$ cat config.mk
export PLATFORM = asap7
export DESIGN_NAME = mem_arbiter_rr
export DESIGN_NICKNAME = d
export VERILOG_FILES = /design/src/rtl/cpu_types_pkg.sv /design/src/rtl/rr_pick.sv /design/src/rtl/mem_arbiter_rr.sv
export SDC_FILE = /design/constraint.sdc
export NUM_CORES = 1
export LEC_CHECK = 0
export BUFFER_PORTS_ARGS = -buffer_cell BUFx2_ASAP7_75t_R
export CAP_MARGIN = 40
export CORE_AREA = 1.2 1.2 15.8 16
export CORNER = WC
export CTS_CLUSTER_SIZE = 14
export DETAILED_ROUTE_END_ITERATION = 8
export DIE_AREA = 0 0 17 17.2
export HOLD_SLACK_MARGIN = 8.0
export PLACE_DENSITY = 0.69
export SKIP_CTS_REPAIR_TIMING = 1
export SLEW_MARGIN = 20
export SYNTH_ARGS = -nofsm -noshare
export SYNTH_HDL_FRONTEND = slang
export SYNTH_SLANG_ARGS = --single-unit
$ cat constraint.sdc
# times in ps, capacitances in fF
create_clock -name CLK -period 430 [get_ports CLK]
set_input_delay 64.5 -clock CLK [delete_from_list [all_inputs] [get_ports CLK]]
set_output_delay 64.5 -clock CLK [all_outputs]
set_load 5 [all_outputs]
$ cat src/rtl/cpu_types_pkg.sv
// cpu_types_pkg: shared CPU/memory types and arbiter encodings
package cpu_types_pkg;
   typedef logic [31:0] word_t;
   typedef enum logic [1:0] {FREE, BUSY, ACCESS, ERROR} ramstate_t;
   typedef enum logic {IDLE, GRANT} arb_state_t;
   localparam int MODE_RR    = 0;
   localparam int MODE_FIXED = 1;
endpackage

$ cat src/rtl/rr_pick.sv
// rr_pick: combinational winner selection, rotating from ptr or fixed from index 0
module rr_pick #(
   parameter  int NREQ = 4,
   localparam int IW   = $clog2(NREQ)
) (
   input  logic [NREQ-1:0] req,
   input  logic [IW-1:0]   ptr,
   input  logic            mode,
   output logic [IW-1:0]   idx,
   output logic            any
);
   logic [IW-1:0] base;
   assign base = mode ? '0 : ptr;
   assign any  = |req;
   // scan from the farthest offset to the nearest so the nearest requester from base wins
   always_comb begin
      idx = '0;
      for (int k = NREQ - 1; k >= 0; k--)
         if (|(req & (NREQ'(1) << ((int'(base) + k) % NREQ)))) idx = IW'((int'(base) + k) % NREQ);
   end
endmodule

$ cat src/rtl/mem_arbiter_rr.sv
// mem_arbiter_rr: arbitrates NREQ read/write requesters onto a single RAM port
module mem_arbiter_rr
   import cpu_types_pkg::*;
#(
   parameter  int NREQ = 4,
   parameter  int MODE = MODE_RR,
   localparam int IW   = $clog2(NREQ)
) (
   input  logic                CLK,
   input  logic                RST,
   input  logic   [NREQ-1:0]   REN,
   input  logic   [NREQ-1:0]   WEN,
   input  word_t  [NREQ-1:0]   addr,
   input  word_t  [NREQ-1:0]   store,
   output logic   [NREQ-1:0]   rwait,
   output word_t  [NREQ-1:0]   load,
   input  ramstate_t           ramstate,
   input  word_t               ramload,
   output word_t               ramaddr,
   output word_t               ramstore,
   output logic                ramREN,
   output logic                ramWEN,
   output logic   [IW-1:0]     gnt_id,
   output logic                gnt_vld
);
   arb_state_t      state;
   logic [IW-1:0]   rr_ptr, pick_idx;
   logic            pick_any, held, done;
   logic [NREQ-1:0] req;

   assign req  = REN | WEN;
   assign held = gnt_vld & req[gnt_id];
   assign done = held & (ramstate == ACCESS) & ~RST;

   rr_pick #(.NREQ(NREQ)) u_pick (
      .req  (req),
      .ptr  (rr_ptr),
      .mode (MODE == MODE_FIXED),
      .idx  (pick_idx),
      .any  (pick_any)
   );

   // grant in IDLE; leave GRANT on completion or when the owner withdraws its request
   always_ff @(posedge CLK) begin
      if (RST) begin
         state   <= IDLE;
         rr_ptr  <= '0;
         gnt_id  <= '0;
         gnt_vld <= 1'b0;
      end else if (state == IDLE) begin
         if (pick_any) begin
            state   <= GRANT;
            gnt_id  <= pick_idx;
            gnt_vld <= 1'b1;
         end
      end else if (done || !req[gnt_id]) begin
         state   <= IDLE;
         gnt_vld <= 1'b0;
         if (done) rr_ptr <= (gnt_id == IW'(NREQ - 1)) ? '0 : gnt_id + 1'b1;
      end
   end

   assign ramaddr  = gnt_vld ? addr[gnt_id] : '0;
   assign ramstore = gnt_vld ? store[gnt_id] : '0;
   assign ramWEN   = held & WEN[gnt_id];
   assign ramREN   = held & REN[gnt_id] & ~WEN[gnt_id];

   for (genvar i = 0; i < NREQ; i++) begin : g_ch
      logic hit;
      assign hit      = done && (gnt_id == IW'(i));
      assign rwait[i] = req[i] & ~hit;
      assign load[i]  = hit ? ramload : '0;
   end
endmodule

$ cat asap7_excerpts/config.mk
# From asap7/config.mk (excerpt)
# A value set with ?= is a default, which the design's own settings replace.
export DONT_USE_CELLS          = *x1p*_ASAP7* *xp*_ASAP7*
export DONT_USE_CELLS          += SDF* ICG*
export IO_PLACER_H             ?= M4
export IO_PLACER_V             ?= M5
export MIN_ROUTING_LAYER       ?= M2
export MIN_CLK_ROUTING_LAYER   ?= M4
export MAX_ROUTING_LAYER       ?= M7
$ cat asap7_excerpts/tech.lef
# From asap7/lef/asap7_tech_1x_201209.lef (excerpt)
LAYER M2
  TYPE ROUTING ;
  DIRECTION HORIZONTAL ;
  WIDTH 0.018 ;
  PITCH 0.045 0.036 ;
END M2
LAYER M3
  TYPE ROUTING ;
  DIRECTION VERTICAL ;
  PITCH 0.036 ;
  WIDTH 0.018 ;
END M3
LAYER M4
  TYPE ROUTING ;
  DIRECTION HORIZONTAL ;
  PITCH 0.048 ;
  WIDTH 0.024 ;
END M4
LAYER M5
  TYPE ROUTING ;
  DIRECTION VERTICAL ;
  PITCH 0.048 ;
  WIDTH 0.024 ;
END M5
LAYER M6
  TYPE ROUTING ;
  DIRECTION HORIZONTAL ;
  PITCH 0.064 ;
  WIDTH 0.032 ;
END M6
LAYER M7
  TYPE ROUTING ;
  DIRECTION VERTICAL ;
  PITCH 0.064 ;
  WIDTH 0.032 ;
  TYPE ROUTING ;
  DIRECTION VERTICAL ;
END M7
# From asap7/lef/asap7sc7p5t_28_R_1x_220121a.lef (excerpt)
SITE asap7sc7p5t
  CLASS CORE ;
  SIZE 0.054 BY 0.270 ;
END asap7sc7p5t
$ cat asap7_excerpts/setRC.tcl
# From asap7/setRC.tcl (excerpt)
# kohm/um and fF/um, for estimates until the routed wires are extracted.
set_layer_rc -layer M2 -resistance 4.62311E-02 -capacitance 1.84542E-01
set_layer_rc -layer M3 -resistance 3.63251E-02 -capacitance 1.53955E-01
set_layer_rc -layer M4 -resistance 2.03083E-02 -capacitance 1.89434E-01
set_layer_rc -layer M5 -resistance 1.93005E-02 -capacitance 1.71593E-01
set_layer_rc -layer M6 -resistance 1.18619E-02 -capacitance 1.76146E-01
set_layer_rc -layer M7 -resistance 1.25311E-02 -capacitance 1.47030E-01
set_wire_rc -signal -resistance 3.23151E-02 -capacitance 1.73323E-01
set_wire_rc -clock -resistance 5.13971E-02 -capacitance 1.44549E-01
$ cat asap7_excerpts/cells.lib
/* Parts of the Liberty data used for synthesis and timing (excerpt, values as in the source).
   Cells: for some kinds of gate, the type with the most total area after synthesis (run 1). Some
   cells of the worst setup path after layout (run 1) are included. Some of that path's arcs have
   their delay table, with only the index points near the path's slews and loads. Of an arc's
   conditions, only those that set its delay on the path are kept. All files have the units and
   conditions of the first. Everything else is left out. */
/* asap7/lib/NLDM/asap7sc7p5t_AO_RVT_SS_nldm_211120.lib.gz */
library (asap7sc7p5t_AO_RVT_SS_nldm_211120) {
  delay_model : table_lookup;
  capacitive_load_unit (1,ff);
  leakage_power_unit : "1pW";
  time_unit : "1ps";
  voltage_unit : "1V";
  nom_temperature : 100;
  nom_voltage : 0.63;
  operating_conditions (PVT_0P63V_100C) {
    process : 1;
    temperature : 100;
    voltage : 0.63;
  }
  lu_table_template (delay_template_7x7_x1) {
    variable_1 : input_net_transition;
    variable_2 : total_output_net_capacitance;
  }
  cell (AO21x1_ASAP7_75t_R) {
    area : 0.08748;
    leakage_power () {
      value : 1595.57;
    }
    pin (Y) {
      direction : output;
      function : "(A1 * A2) + (B)";
      max_capacitance : 46.08;
      timing () {
        related_pin : "B";
        timing_sense : positive_unate;
        timing_type : combinational;
        when : "(!A1 * A2)";
        cell_fall (delay_template_7x7_x1) {
          index_1 ("10, 20");
          index_2 ("0.72, 1.44, 2.88");
          values ( \
            "32.5565, 37.1781, 45.1118", \
            "34.9007, 39.5338, 47.4676" \
          );
        }
      }
    }
    pin (A1) {
      direction : input;
      capacitance : 0.514506;
      rise_capacitance : 0.514506;
      fall_capacitance : 0.50706;
    }
    pin (A2) {
      direction : input;
      capacitance : 0.528252;
      rise_capacitance : 0.528014;
      fall_capacitance : 0.528252;
    }
    pin (B) {
      direction : input;
      capacitance : 0.529141;
      rise_capacitance : 0.525341;
      fall_capacitance : 0.529141;
    }
  }
}
/* asap7/lib/NLDM/asap7sc7p5t_INVBUF_RVT_SS_nldm_220122.lib.gz */
library (asap7sc7p5t_INVBUF_RVT_SS_nldm_211120) {
  lu_table_template (delay_template_7x7_x1) {
    variable_1 : input_net_transition;
    variable_2 : total_output_net_capacitance;
  }
  cell (BUFx2_ASAP7_75t_R) {
    area : 0.0729;
    leakage_power () {
      value : 1885.9;
    }
    pin (Y) {
      direction : output;
      function : "A";
      max_capacitance : 92.16;
      timing () {
        related_pin : "A";
        timing_sense : positive_unate;
        timing_type : combinational;
        cell_fall (delay_template_7x7_x1) {
          index_1 ("20, 40");
          index_2 ("2.88, 5.76");
          values ( \
            "37.607, 45.5072", \
            "44.6455, 52.5143" \
          );
        }
      }
    }
    pin (A) {
      direction : input;
      capacitance : 0.5065;
      rise_capacitance : 0.5065;
      fall_capacitance : 0.506375;
    }
  }
}
/* asap7/lib/NLDM/asap7sc7p5t_OA_RVT_SS_nldm_211120.lib.gz */
library (asap7sc7p5t_OA_RVT_SS_nldm_211120) {
  lu_table_template (delay_template_7x7_x1) {
    variable_1 : input_net_transition;
    variable_2 : total_output_net_capacitance;
  }
  cell (OA211x2_ASAP7_75t_R) {
    area : 0.11664;
    leakage_power () {
      value : 2244.72;
    }
    pin (Y) {
      direction : output;
      function : "(A1 * B * C) + (A2 * B * C)";
      max_capacitance : 92.16;
      timing () {
        related_pin : "B";
        timing_sense : positive_unate;
        timing_type : combinational;
        when : "(A1 * A2 * C)";
        cell_fall (delay_template_7x7_x1) {
          index_1 ("5, 10, 20, 40");
          index_2 ("1.44, 2.88, 5.76");
          values ( \
            "52.6754, 58.8834, 68.6641", \
            "54.3689, 60.5942, 70.3764", \
            "57.5715, 63.7942, 73.5612", \
            "64.5959, 70.8144, 80.6286" \
          );
        }
      }
    }
    pin (A1) {
      direction : input;
      capacitance : 0.452518;
      rise_capacitance : 0.450054;
      fall_capacitance : 0.452518;
    }
    pin (A2) {
      direction : input;
      capacitance : 0.481403;
      rise_capacitance : 0.481403;
      fall_capacitance : 0.480953;
    }
    pin (B) {
      direction : input;
      capacitance : 0.364942;
      rise_capacitance : 0.364942;
      fall_capacitance : 0.359935;
    }
    pin (C) {
      direction : input;
      capacitance : 0.375156;
      rise_capacitance : 0.375156;
      fall_capacitance : 0.368269;
    }
  }
}
/* asap7/lib/NLDM/asap7sc7p5t_SEQ_RVT_SS_nldm_220123.lib */
library (asap7sc7p5t_SEQ_RVT_SS_nldm_220123) {
  lu_table_template (delay_template_7x7) {
    variable_1 : input_net_transition;
    variable_2 : total_output_net_capacitance;
  }
  cell (DFFHQNx3_ASAP7_75t_R) {
    area : 0.32076;
    pin (QN) {
      direction : output;
      function : "IQN";
      max_capacitance : 92.16;
      timing () {
        related_pin : "CLK";
        timing_sense : non_unate;
        timing_type : rising_edge;
        cell_fall (delay_template_7x7) {
          index_1 ("5, 10, 20, 40");
          index_2 ("5.76, 11.52, 23.04");
          values ( \
            "121.636, 140.162, 167.208", \
            "123.555, 142.097, 169.209", \
            "127.128, 145.661, 172.727", \
            "134.066, 152.595, 179.669" \
          );
        }
      }
    }
    pin (CLK) {
      direction : input;
      capacitance : 0.447474;
      rise_capacitance : 0.447474;
      fall_capacitance : 0.446853;
    }
    pin (D) {
      direction : input;
      capacitance : 0.52504;
      rise_capacitance : 0.52504;
      fall_capacitance : 0.518945;
    }
    ff (IQN,IQNN) {
      clocked_on : "CLK";
      next_state : "!D";
    }
  }
}
/* asap7/lib/NLDM/asap7sc7p5t_SIMPLE_RVT_SS_nldm_211120.lib.gz */
library (asap7sc7p5t_SIMPLE_RVT_SS_nldm_211120) {
  lu_table_template (delay_template_7x7_x1) {
    variable_1 : input_net_transition;
    variable_2 : total_output_net_capacitance;
  }
  cell (AND2x2_ASAP7_75t_R) {
    area : 0.08748;
    leakage_power () {
      value : 2258.46;
    }
    pin (Y) {
      direction : output;
      function : "(A * B)";
      max_capacitance : 92.16;
      timing () {
        related_pin : "A";
        timing_sense : positive_unate;
        timing_type : combinational;
        cell_fall (delay_template_7x7_x1) {
          index_1 ("40, 80");
          index_2 ("1.44, 2.88");
          values ( \
            "42.3114, 47.0452", \
            "54.4402, 59.4088" \
          );
        }
      }
    }
    pin (A) {
      direction : input;
      capacitance : 0.447496;
      rise_capacitance : 0.447496;
      fall_capacitance : 0.437154;
    }
    pin (B) {
      direction : input;
      capacitance : 0.490388;
      rise_capacitance : 0.489888;
      fall_capacitance : 0.490388;
    }
  }
  cell (OR2x2_ASAP7_75t_R) {
    area : 0.08748;
    leakage_power () {
      value : 1874.86;
    }
    pin (Y) {
      direction : output;
      function : "(A) + (B)";
      max_capacitance : 92.16;
    }
    pin (A) {
      direction : input;
      capacitance : 0.473034;
      rise_capacitance : 0.464643;
      fall_capacitance : 0.473034;
    }
    pin (B) {
      direction : input;
      capacitance : 0.486821;
      rise_capacitance : 0.486821;
      fall_capacitance : 0.485815;
    }
  }
}
# Cells and area after synthesis (run 1), for the excerpt's cell types
# synth_cells_by_type
lib_cell,count,total_area_um2
AND2x2,170,14.872
AO21x1,134,11.722
OA211x2,72,8.398
BUFx2,103,7.509
OR2x2,68,5.949
types not in the excerpt (23),172,23.678
total,719,72.127

# Slew, load and delay along the final worst setup path (run 1)
# With extracted wires. A load is pins plus wire; the timer also models wire resistance, so a delay can differ from the table's value at that load.
# layout_launch
path_type,register to output
launch_clock_arrival_ps,64.8
# layout_path_arcs
lib_cell,pins,edge_in_out,input_wire_delay_ps,input_transition_ps,fanout,load_cap_fF,cell_delay_ps
DFFHQNx3,CLK->QN,rise->fall,0.0,17.7,6,7.27,131.0
BUFx12f,A->Y,fall->fall,0.5,70.6,60,34.62,52.3
AND2x2,A->Y,fall->fall,16.9,67.9,1,0.78,48.5
AO21x1,B->Y,fall->fall,0.1,14.0,1,0.60,32.7
OR2x2,B->Y,fall->fall,0.0,14.7,1,0.42,33.6
OA211x2,B->Y,fall->fall,0.0,17.7,1,0.58,53.1
BUFx2,A->Y,fall->fall,0.0,22.5,1,5.42,45.0
# layout_capture
t_arrival_ps,479.4
required_time_ps,365.5
setup_slack_ps,-113.9

==> impl_metrics.py, run 1 <==
metrics = {
    "setup_path": {
        "rrSetupSlack_ps": 11,
        "cp.buffers_inverters": 2,
        "crit_fanout": 60,
        "worstSetupPathType": "flip-flop to output pin",
        "cp.required_ps": 366,
        "critPathMaxStageDelay_ps": 131,
        "startpoint_type": "flip-flop",
        "cp_slowest_cell": "DFFHQNx3",
        "end_kind": "output pin",
        "crit_chain": "BUFx12f -> AND2x2 -> AO21x1 -> OR2x2 -> OA211x2 -> BUFx2",
        "crit_family": "flip-flops",
        "cp.arrival_ps": 479,
    },
    "synth": {
        "synthCells": 719,
        "ys_types": 28,
        "synth_area_um2": 72.1,
        "synth_warnings": 1,
        "yosysSeqAreaShare_pct": 2.43,
        "synth.avg_cell_area_um2": 0.100,
        "ys_ff_latch": 6,
        "syn_nets": 1019,
    },
    "placement": {
        "io_buffer_count": 500,
        "dp_slack_ps": -41.7,
        "place_area_um2": 106,
        "dp_hpwl_um": 2530,
        "gp_congestion": 0.615,
    },
    "timing": {
        "skew_ps": 1.53,
        "grt_setup_unrepaired": "true",
        "finalMaxSlewViolations": 0,
        "finalCritPeriodShare_pct": 126,
        "fin_ws_ps": -114,
        "finalHoldViolCount": 0,
        "tns_ps": -19676,
        "slew_headroom_pct": 27.2,
        "tightestPinTransition_ps": 233,
        "finalSetupViolations": 200,
        "period_minus_slack_ps": 544,
        "fmax_ghz": 1.84,
    },
    "cells_and_area": {
        "nFillCells": 1156,
        "layout_common_cells": "BUFx2, AND2x2, AO21x1",
        "area_growth_pct": 53.6,
        "postLayoutCellArea_um2": 111,
        "fin_nets": 1456,
        "drive_above_1_share_pct": 85.0,
        "n_antenna_cell": 0,
        "finish.utilization_pct": 52.3,
        "final_common_cell": "BUFx2",
    },
    "die": {
        "initial_core_util_pct": 34.1,
        "num_io_pins": 501,
        "die_width_um": 17,
        "coreArea_um2": 212,
        "die_h_um": 17.2,
        "rows": 54,
        "die_area_um2": 292,
    },
    "pwr": {
        "p_per_area_mw_per_mm2": 2330,
        "ir_drop_uv": 669,
        "p_leak_nw": 2140,
    },
    "clocking": {
        "cts_tree": "done",
        "root_buffer": "BUFx4",
        "clk_pin_slew_ps": 18,
        "insertion_delay_ps": 65,
        "htree_levels": 1,
        "cts-buffers-inserted": 3,
        "cts_sinks": 6,
        "cts.path.max_buffers": 2,
    },
    "routing": {
        "routed_wl_um": 2980,
        "post_drt_wl_per_cell_um": 2.36,
        "vias_per_cell": 6.49,
        "route.detailed.drc": 0,
        "vias": 8195,
        "drtAntennaViolNets": 0,
        "drt-initial-drc-count": 97,
        "first_pass_iters": 3,
    },
    "job": {
        "maxCapViolations": 0,
    },
    "global_route": {
        "grt_pass1_wl_um": 4220,
        "grt_start_max_net_pins": 67,
        "overflow": 0,
        "grt_usage_pct": 11.3,
        "grt_pass1_vias": 7662,
    },
    "run_status": {
        "violations": "setup timing",
        "status": "finished, violations left",
    },
    "worst_hold_path": {
        "hold_path.class": "input pin to flip-flop",
    },
}
## final cells by class
class | count | area, µm² | area share [%]
clock buffer | 3 | 0.306 | 0.276
inverter | 13 | 0.685 | 0.619
multi-input combinational | 570 | 58.4 | 52.7
sequential | 6 | 1.81 | 1.63
tap | 108 | 3.15 | 2.84
timing repair buffer | 562 | 46.5 | 42.0
## Yosys cell counts (all sizes together)
| master | instances | share of area, % |
|---|---|---|
| AND2 | 257 | 38 |
| AND3 | 5 | 1.1 |
| AND4 | 2 | 0.28 |
| AO21 | 134 | 16 |
| AO221 | 1 | 0.20 |
| AOI21 | 1 | 0.16 |
| BUF | 130 | 16 |
| DFFHQN | 6 | 2.4 |
| INV | 13 | 0.83 |
| NAND2 | 4 | 0.49 |
| NOR2 | 9 | 1.3 |
| OA21 | 4 | 0.57 |
| OA211 | 72 | 12 |
| OA221 | 2 | 0.65 |
| OAI21 | 1 | 0.16 |
| OR2 | 68 | 8.2 |
| OR3 | 6 | 0.73 |
| OR4 | 3 | 0.42 |
| XOR2 | 1 | 0.22 |
## power by group
part	switching, mW	internal, mW	leakage, nW
Sequential	0.00144	0.0145	18.7
Clock	0.00512	0.00974	4.95
Combinational	0.104	0.121	2120
Total	0.110	0.146	2140
## final timing paths
check	from	endpoint	depth (start not counted)
worst max-delay path	gnt_id[0]	ramstore[4]	6
worst min-delay path	RST	gnt_id[0]	4
worst max register to register	gnt_id[0]	rr_ptr[1]	6
worst min register to register	rr_ptr[0]	gnt_id[0]	2
## worst register-to-register path: cells and delay by family (launching register included)
family	cells	stage delay (ps)
compound gates	3	174
flops	1	131
buf+inv	3	110
## flip-flops by register name, indices dropped and copies added, names as in the netlist
register,flops
gnt_id,2
rr_ptr,2
gnt_vld,1
state,1
## logic make-up (layout without fill, tap and decap cells)
family / count (synthesis) / count (layout) / synth area share, %
AOI/OAI and AO/OA: 215 / 215 / 29.6
xor gates and xnor gates: 1 / 1 / 0.222
buffers and inverters: 143 / 578 / 16.9
DFF: 6 / 6 / 2.43
and+or+nand+nor: 354 / 354 / 50.8
## stage by stage
| stage | power, mW | instances | hold WS, ps |
|---|---|---|---|
| global route | 0.268 | 1262 | 61.9 |
| floorplan | 0.181 | 719 | 77.7 |
| CTS | 0.255 | 1261 | 61.3 |
| finish | 0.258 | 1262 | 61.0 |
| detailed placement | 0.240 | 1258 | 120 |
| global placement | 0.240 | 1258 | 121 |
## metal layers
| layer | GRT usage (%) | up-vias | wire, µm |
|---|---|---|---|
| M2 | 22.1 | 3940 | 928 |
| M6 | 0 | 0 | 0 |
| M4 | 7.89 | 291 | 520 |
| M3 | 19.0 | 764 | 1190 |
| M5 | 7.34 | 2 | 343 |
| M7 | 0 | - | 0 |
| M1 | - | 3198 | - |
No activity file was read; power rests on OpenSTA's default activity.
==> inputs of run 2 (changes only) <==
- REMOVE_ABC_BUFFERS: not set -> 1
==> run 2 against run 1 <==
  * Sequential share of layout area fell by 0.14 points
  * Via count is 0.26% lower
  * Setup slack improved by 16 ps
  * The flow still finishes with violations (setup timing)
  * Critical path type unchanged
==> impl_metrics.py, run 2 (synthesized netlist as in run 1, its figures left out) <==
metrics = {
    "run_status": {
        "status": "finished, violations left",
        "violations": "setup timing",
    },
    "job": {
        "maxCapViolations": 0,
    },
    "setup_path": {
        "cp.required_ps": 366,
        "cp.arrival_ps": 463,
        "critPathMostFrequentCell": "BUFx3",
        "r2r_cells": 5,
        "cp_slowest_cell": "DFFHQNx3",
        "crit_chain": "BUFx12f -> BUFx3 -> AND2x2 -> AO21x1 -> OR2x2 -> OA211x2 -> BUFx3",
        "crit_family": "buffers and inverters",
        "startpoint_type": "flip-flop",
        "r2r_start": "gnt_id[1]",
        "worstSetupPathType": "flip-flop to output pin",
        "cp.buffers_inverters": 3,
        "rrSetupSlack_ps": 38,
        "reg2reg_to": "rr_ptr[1]",
        "end_kind": "output pin",
        "crit_fanout": 13,
        "critPathMaxStageDelay_ps": 110,
    },
    "cells_and_area": {
        "final_common_cell": "BUFx2",
        "area_growth_pct": 67.7,
        "layout_common_cells": "BUFx2, BUFx6f, AND2x2",
        "drive_above_1_share_pct": 85.1,
        "n_antenna_cell": 0,
        "fin_nets": 1462,
        "top_regs": "gnt_id x2, rr_ptr x2",
    },
    "timing": {
        "period_minus_slack_ps": 528,
        "finalCritPeriodShare_pct": 123,
        "fmax_ghz": 1.90,
        "finalSetupViolations": 201,
        "slew_headroom_pct": 26.1,
        "finalMaxSlewViolations": 0,
        "grt_setup_unrepaired": "true",
        "hold_ws_ps": 63.2,
        "tightestPinTransition_ps": 236,
        "finalHoldViolCount": 0,
        "fin_ws_ps": -97.5,
        "tns_ps": -17968,
        "skew_ps": 1.40,
    },
    "routing": {
        "route.detailed.drc": 0,
        "drt-initial-drc-count": 125,
        "first_pass_iters": 4,
        "routed_wl_um": 3050,
        "drtAntennaViolNets": 0,
        "vias_per_cell": 6.45,
        "post_drt_wl_per_cell_um": 2.40,
        "vias": 8174,
    },
    "worst_hold_path": {
        "hold_depth": 4,
        "hold_path.class": "input pin to flip-flop",
        "min_from": "RST",
        "min_to": "gnt_id[0]",
    },
    "die": {
        "die_area_um2": 292,
        "coreArea_um2": 212,
        "die_width_um": 17,
        "initial_core_util_pct": 34.1,
        "die_h_um": 17.2,
        "rows": 54,
        "num_io_pins": 501,
    },
    "pwr": {
        "ir_drop_uv": 976,
        "power_frac_clock_pct": 5.2,
        "seq_power_share_pct": 5.6,
        "p_comb_share_pct": 89.2,
        "power_switching_mw": 0.113,
        "p_sw_share_pct": 40.6,
        "p_per_area_mw_per_mm2": 2310,
        "intPower_mw": 0.163,
        "p_leak_nw": 2670,
    },
    "clocking": {
        "cts-buffers-inserted": 3,
        "root_buffer": "BUFx4",
        "clk_pin_slew_ps": 17,
        "cts.path.max_buffers": 2,
        "insertion_delay_ps": 65,
        "cts_sinks": 6,
        "htree_levels": 1,
        "cts_tree": "done",
    },
    "global_route": {
        "grt_pass1_wl_um": 4140,
        "grt_usage_pct": 11.0,
        "grt_pass1_vias": 7851,
        "overflow": 0,
        "grt_start_max_net_pins": 67,
    },
    "placement": {
        "gp_congestion": 0.588,
        "dp_hpwl_um": 2470,
        "io_buffer_count": 500,
    },
}
-- run 2: per-layer routing --
metal  global-route usage (%)  up-vias  part of all wire (%)  routed length [µm]
M7                          0        -                     0                   0
M1                          -     3210                     -                   -
M6                          0        0                     0                   0
M3                       18.7      768                    40                1210
M4                       9.78      230                    20                 621
M5                       6.97        2                   9.8                 298
M2                       19.7     3964                    30                 912
-- run 2: worst max-delay path by stage --
stage          startpoint           end  slack, ps  cells after the start
3_3_place_gp    gnt_id[0]  ramstore[21]        -39                      6
4_1_cts         gnt_id[0]    ramaddr[5]       -113                      6
5_1_grt         gnt_id[0]   ramaddr[21]       -108                      7
6_report        gnt_id[0]   ramaddr[16]        -98                      7
2_1_floorplan   gnt_id[0]      load[32]       -993                      4
3_5_place_dp    gnt_id[0]    ramaddr[5]        -41                      6
-- run 2: through the flow --
stage | util [%] | std cells | worst slack (ps) | power, mW | instance area (µm²)
6_report | 57.1 | 1268 | -97.5 | 0.279 | 121
5_1_grt | 57.1 | 1268 | -108 | 0.290 | 121
4_1_cts | 50.3 | 1262 | -113 | 0.255 | 107
3_5_place_dp | 50.2 | 1259 | -40.8 | 0.240 | 106
3_3_place_gp | 50.2 | 1259 | -39.0 | 0.239 | 106
2_1_floorplan | - | 589 | -993 | 0.164 | 60.5
-- run 2: cell type report --
class | count | area (µm²)
clock buffer | 3 | 0.306
sequential | 6 | 1.81
fill | 1098 | 90.8
timing repair buffer | 568 | 56.3
inverter | 13 | 0.671
tap | 108 | 3.15
multi-input combinational | 570 | 58.8
-- run 2: power groups by stage --
stage               combinational (mW)  sequential (mW)  clock (mW)
floorplan                        0.141           0.0226           0
global placement                 0.223           0.0165           0
detailed placement               0.224           0.0165           0
CTS                              0.224           0.0162      0.0145
global route                     0.259           0.0157      0.0152
finish                           0.249           0.0156      0.0144
-- run 2: tightest hold or removal path: cells and delay by family --
family                 cells  cell delay [ps]
AO/OA/AOI/OAI              2               35
buffers and inverters      2               46
==> inputs of run 3 (changes only) <==
- CORE_AREA: 1.2 1.2 15.8 16 -> 1.2 1.2 16 16.2
- DIE_AREA: 0 0 17 17.2 -> 0 0 17.2 17.4
- SYNTH_HIERARCHICAL: not set -> 1
- SYNTH_MINIMUM_KEEP_SIZE: not set -> 0
==> run 3 against run 2 <==
  * Hold slack got worse by 20 ps
  * Die area is 2.4% higher
  * Global-route usage is essentially flat
  * The flow still finishes with violations (setup timing)
==> impl_metrics.py, run 3 <==
metrics = {
    "run_status": {
        "status": "finished, violations left",
        "violations": "setup timing",
    },
    "pwr": {
        "p_per_area_mw_per_mm2": 2390,
        "intPower_mw": 0.144,
        "power_mw": 0.263,
        "power_frac_clock_pct": 6.4,
        "p_comb_share_pct": 87.6,
        "p_leak_nw": 1710,
        "ir_drop_uv": 887,
        "power_switching_mw": 0.118,
        "seq_power_share_pct": 5.9,
        "p_sw_share_pct": 44.8,
    },
    "setup_path": {
        "worstSetupPathType": "flip-flop to output pin",
        "cp.required_ps": 366,
        "cp.arrival_ps": 532,
        "r2r_cells": 6,
        "startpoint_type": "flip-flop",
        "reg2reg_to": "rr_ptr[1]",
        "end_kind": "output pin",
        "r2r_start": "gnt_id[0]",
        "rrSetupSlack_ps": -24,
        "crit_fanout": 7,
    },
    "synth": {
        "synth.top_cell.area_share_pct": 21.8,
        "synthCells": 792,
        "synth.most_common_cell": "AND2x2",
        "synth_area_um2": 75.0,
        "yosys_most_used_dff": "DFFHQNx1",
        "synth_largest_area_cell": "AND2x2",
        "synth.avg_cell_area_um2": 0.0947,
        "ys_top_cells_by_count": "AND2x2, AO21x1, BUFx2, OR2x2, OA211x2",
        "async_flop_share_pct": 0,
        "synth_warnings": 33,
        "synthTopCellsByArea": "AND2x2, AO21x1, BUFx2",
        "ys_types": 33,
        "yosysSeqAreaShare_pct": 2.33,
        "ys_ff_latch": 6,
    },
    "die": {
        "num_io_pins": 501,
        "coreArea_um2": 219,
        "die_area_um2": 299,
        "initial_core_util_pct": 34.3,
        "die_h_um": 17.4,
        "die_width_um": 17.2,
        "rows": 55,
    },
    "clocking": {
        "insertion_delay_ps": 66,
        "root_buffer": "BUFx4",
        "cts-buffers-inserted": 3,
        "htree_levels": 1,
        "cts_sinks": 6,
        "cts_tree": "done",
        "clk_pin_slew_ps": 20,
        "cts.path.max_buffers": 2,
    },
    "timing": {
        "period_minus_slack_ps": 596,
        "slew_headroom_pct": 27.3,
        "finalSetupViolations": 202,
        "hold_ws_ps": 42.8,
        "finalMaxSlewViolations": 0,
        "finalHoldViolCount": 0,
        "fmax_ghz": 1.68,
        "tns_ps": -29568,
        "skew_ps": 3.18,
        "finalCritPeriodShare_pct": 139,
        "grt_setup_unrepaired": "true",
        "fin_ws_ps": -166,
        "tightestPinTransition_ps": 233,
    },
    "global_route": {
        "grt_pass1_wl_um": 4310,
        "grt_pass1_vias": 8102,
        "grt_start_max_net_pins": 83,
        "grt_usage_pct": 11.1,
        "overflow": 0,
    },
    "cells_and_area": {
        "drive_above_1_share_pct": 78.0,
        "fin_nets": 1510,
        "final_common_cell": "BUFx2",
        "finish.utilization_pct": 50.4,
        "postLayoutCellArea_um2": 110,
        "n_antenna_cell": 0,
        "area_growth_pct": 47.1,
        "top_regs": "gnt_id x2, rr_ptr x2",
        "layout_common_cells": "BUFx2, AND2x2, AO21x1",
        "final_cells": 1319,
    },
    "worst_hold_path": {
        "hold_depth": 3,
        "hold_path.class": "input pin to flip-flop",
        "min_from": "RST",
        "min_to": "gnt_vld",
    },
    "routing": {
        "route.detailed.drc": 0,
        "drt-initial-drc-count": 175,
        "routed_wl_um": 2980,
        "vias_per_cell": 6.45,
        "post_drt_wl_per_cell_um": 2.26,
        "vias": 8509,
        "first_pass_iters": 4,
        "drtAntennaViolNets": 0,
    },
    "placement": {
        "dp.cells": 1309,
        "place_area_um2": 107,
        "io_buffer_count": 500,
        "dp_slack_ps": -114,
        "dp_hpwl_um": 2500,
        "gp_congestion": 0.596,
    },
    "job": {
        "maxCapViolations": 0,
    },
}
[run 3: area by class of cell]
type	count	area, µm²
tie cells	5	0.219
repair buffers	549	42.3
clock buffers	4	0.379
flip-flops and latches	6	1.81
inverters	18	0.948
fillers	1200	109
well taps	110	3.21
multi-input cells	627	61.4
[run 3: cell families (layout without fill, tap and decap cells)]
kind of cell    after synthesis  after routing  synth area share (%)
compound gates              221            221                  29.6
xor+xnor                      1              1                 0.214
buf+inv                     161            571                  17.1
flops                         6              6                  2.33
other cells                   1              5                0.0583
simple gates                402            405                  50.7
[run 3: worst max-delay path by stage]
stage / from / end / slack (ps) / depth (start not counted)
2_1_floorplan: gnt_id[0] / load[83] / -1204 / 5
3_3_place_gp: gnt_id[0] / load[46] / -107 / 6
3_5_place_dp: gnt_id[0] / load[38] / -114 / 6
4_1_cts: gnt_id[0] / load[38] / -186 / 6
5_1_grt: gnt_id[0] / load[85] / -177 / 7
6_report: gnt_id[0] / load[85] / -166 / 7
[run 3: power groups by stage]
stage / Clock, mW / Sequential [mW] / Combinational (mW)
after detailed placement: 0 / 0.0160 / 0.228
after global placement: 0 / 0.0160 / 0.227
final: 0.0169 / 0.0156 / 0.231
after floorplan: 0 / 0.0227 / 0.152
after global routing: 0.0178 / 0.0157 / 0.242
after CTS: 0.0169 / 0.0156 / 0.229
[run 3: metal layers]
metal / vias to the layer above / wire [µm] / global-route usage (%)
M1: 3407 / - / -
M2: 4106 / 925 / 21.3
M3: 796 / 1250 / 19.8
M4: 200 / 577 / 8.90
M5: 0 / 231 / 4.83
M6: 0 / 0 / 0
M7: - / 0 / 0
[run 3: worst max-delay path, stage by stage (launching register included)]
cell	delay, ps
DFFHQNx3	125
NAND2x1	42
NOR2x1	23
OR5x1	80
OR3x2	79
BUFx10	51
NOR2x1	20
BUFx2	45
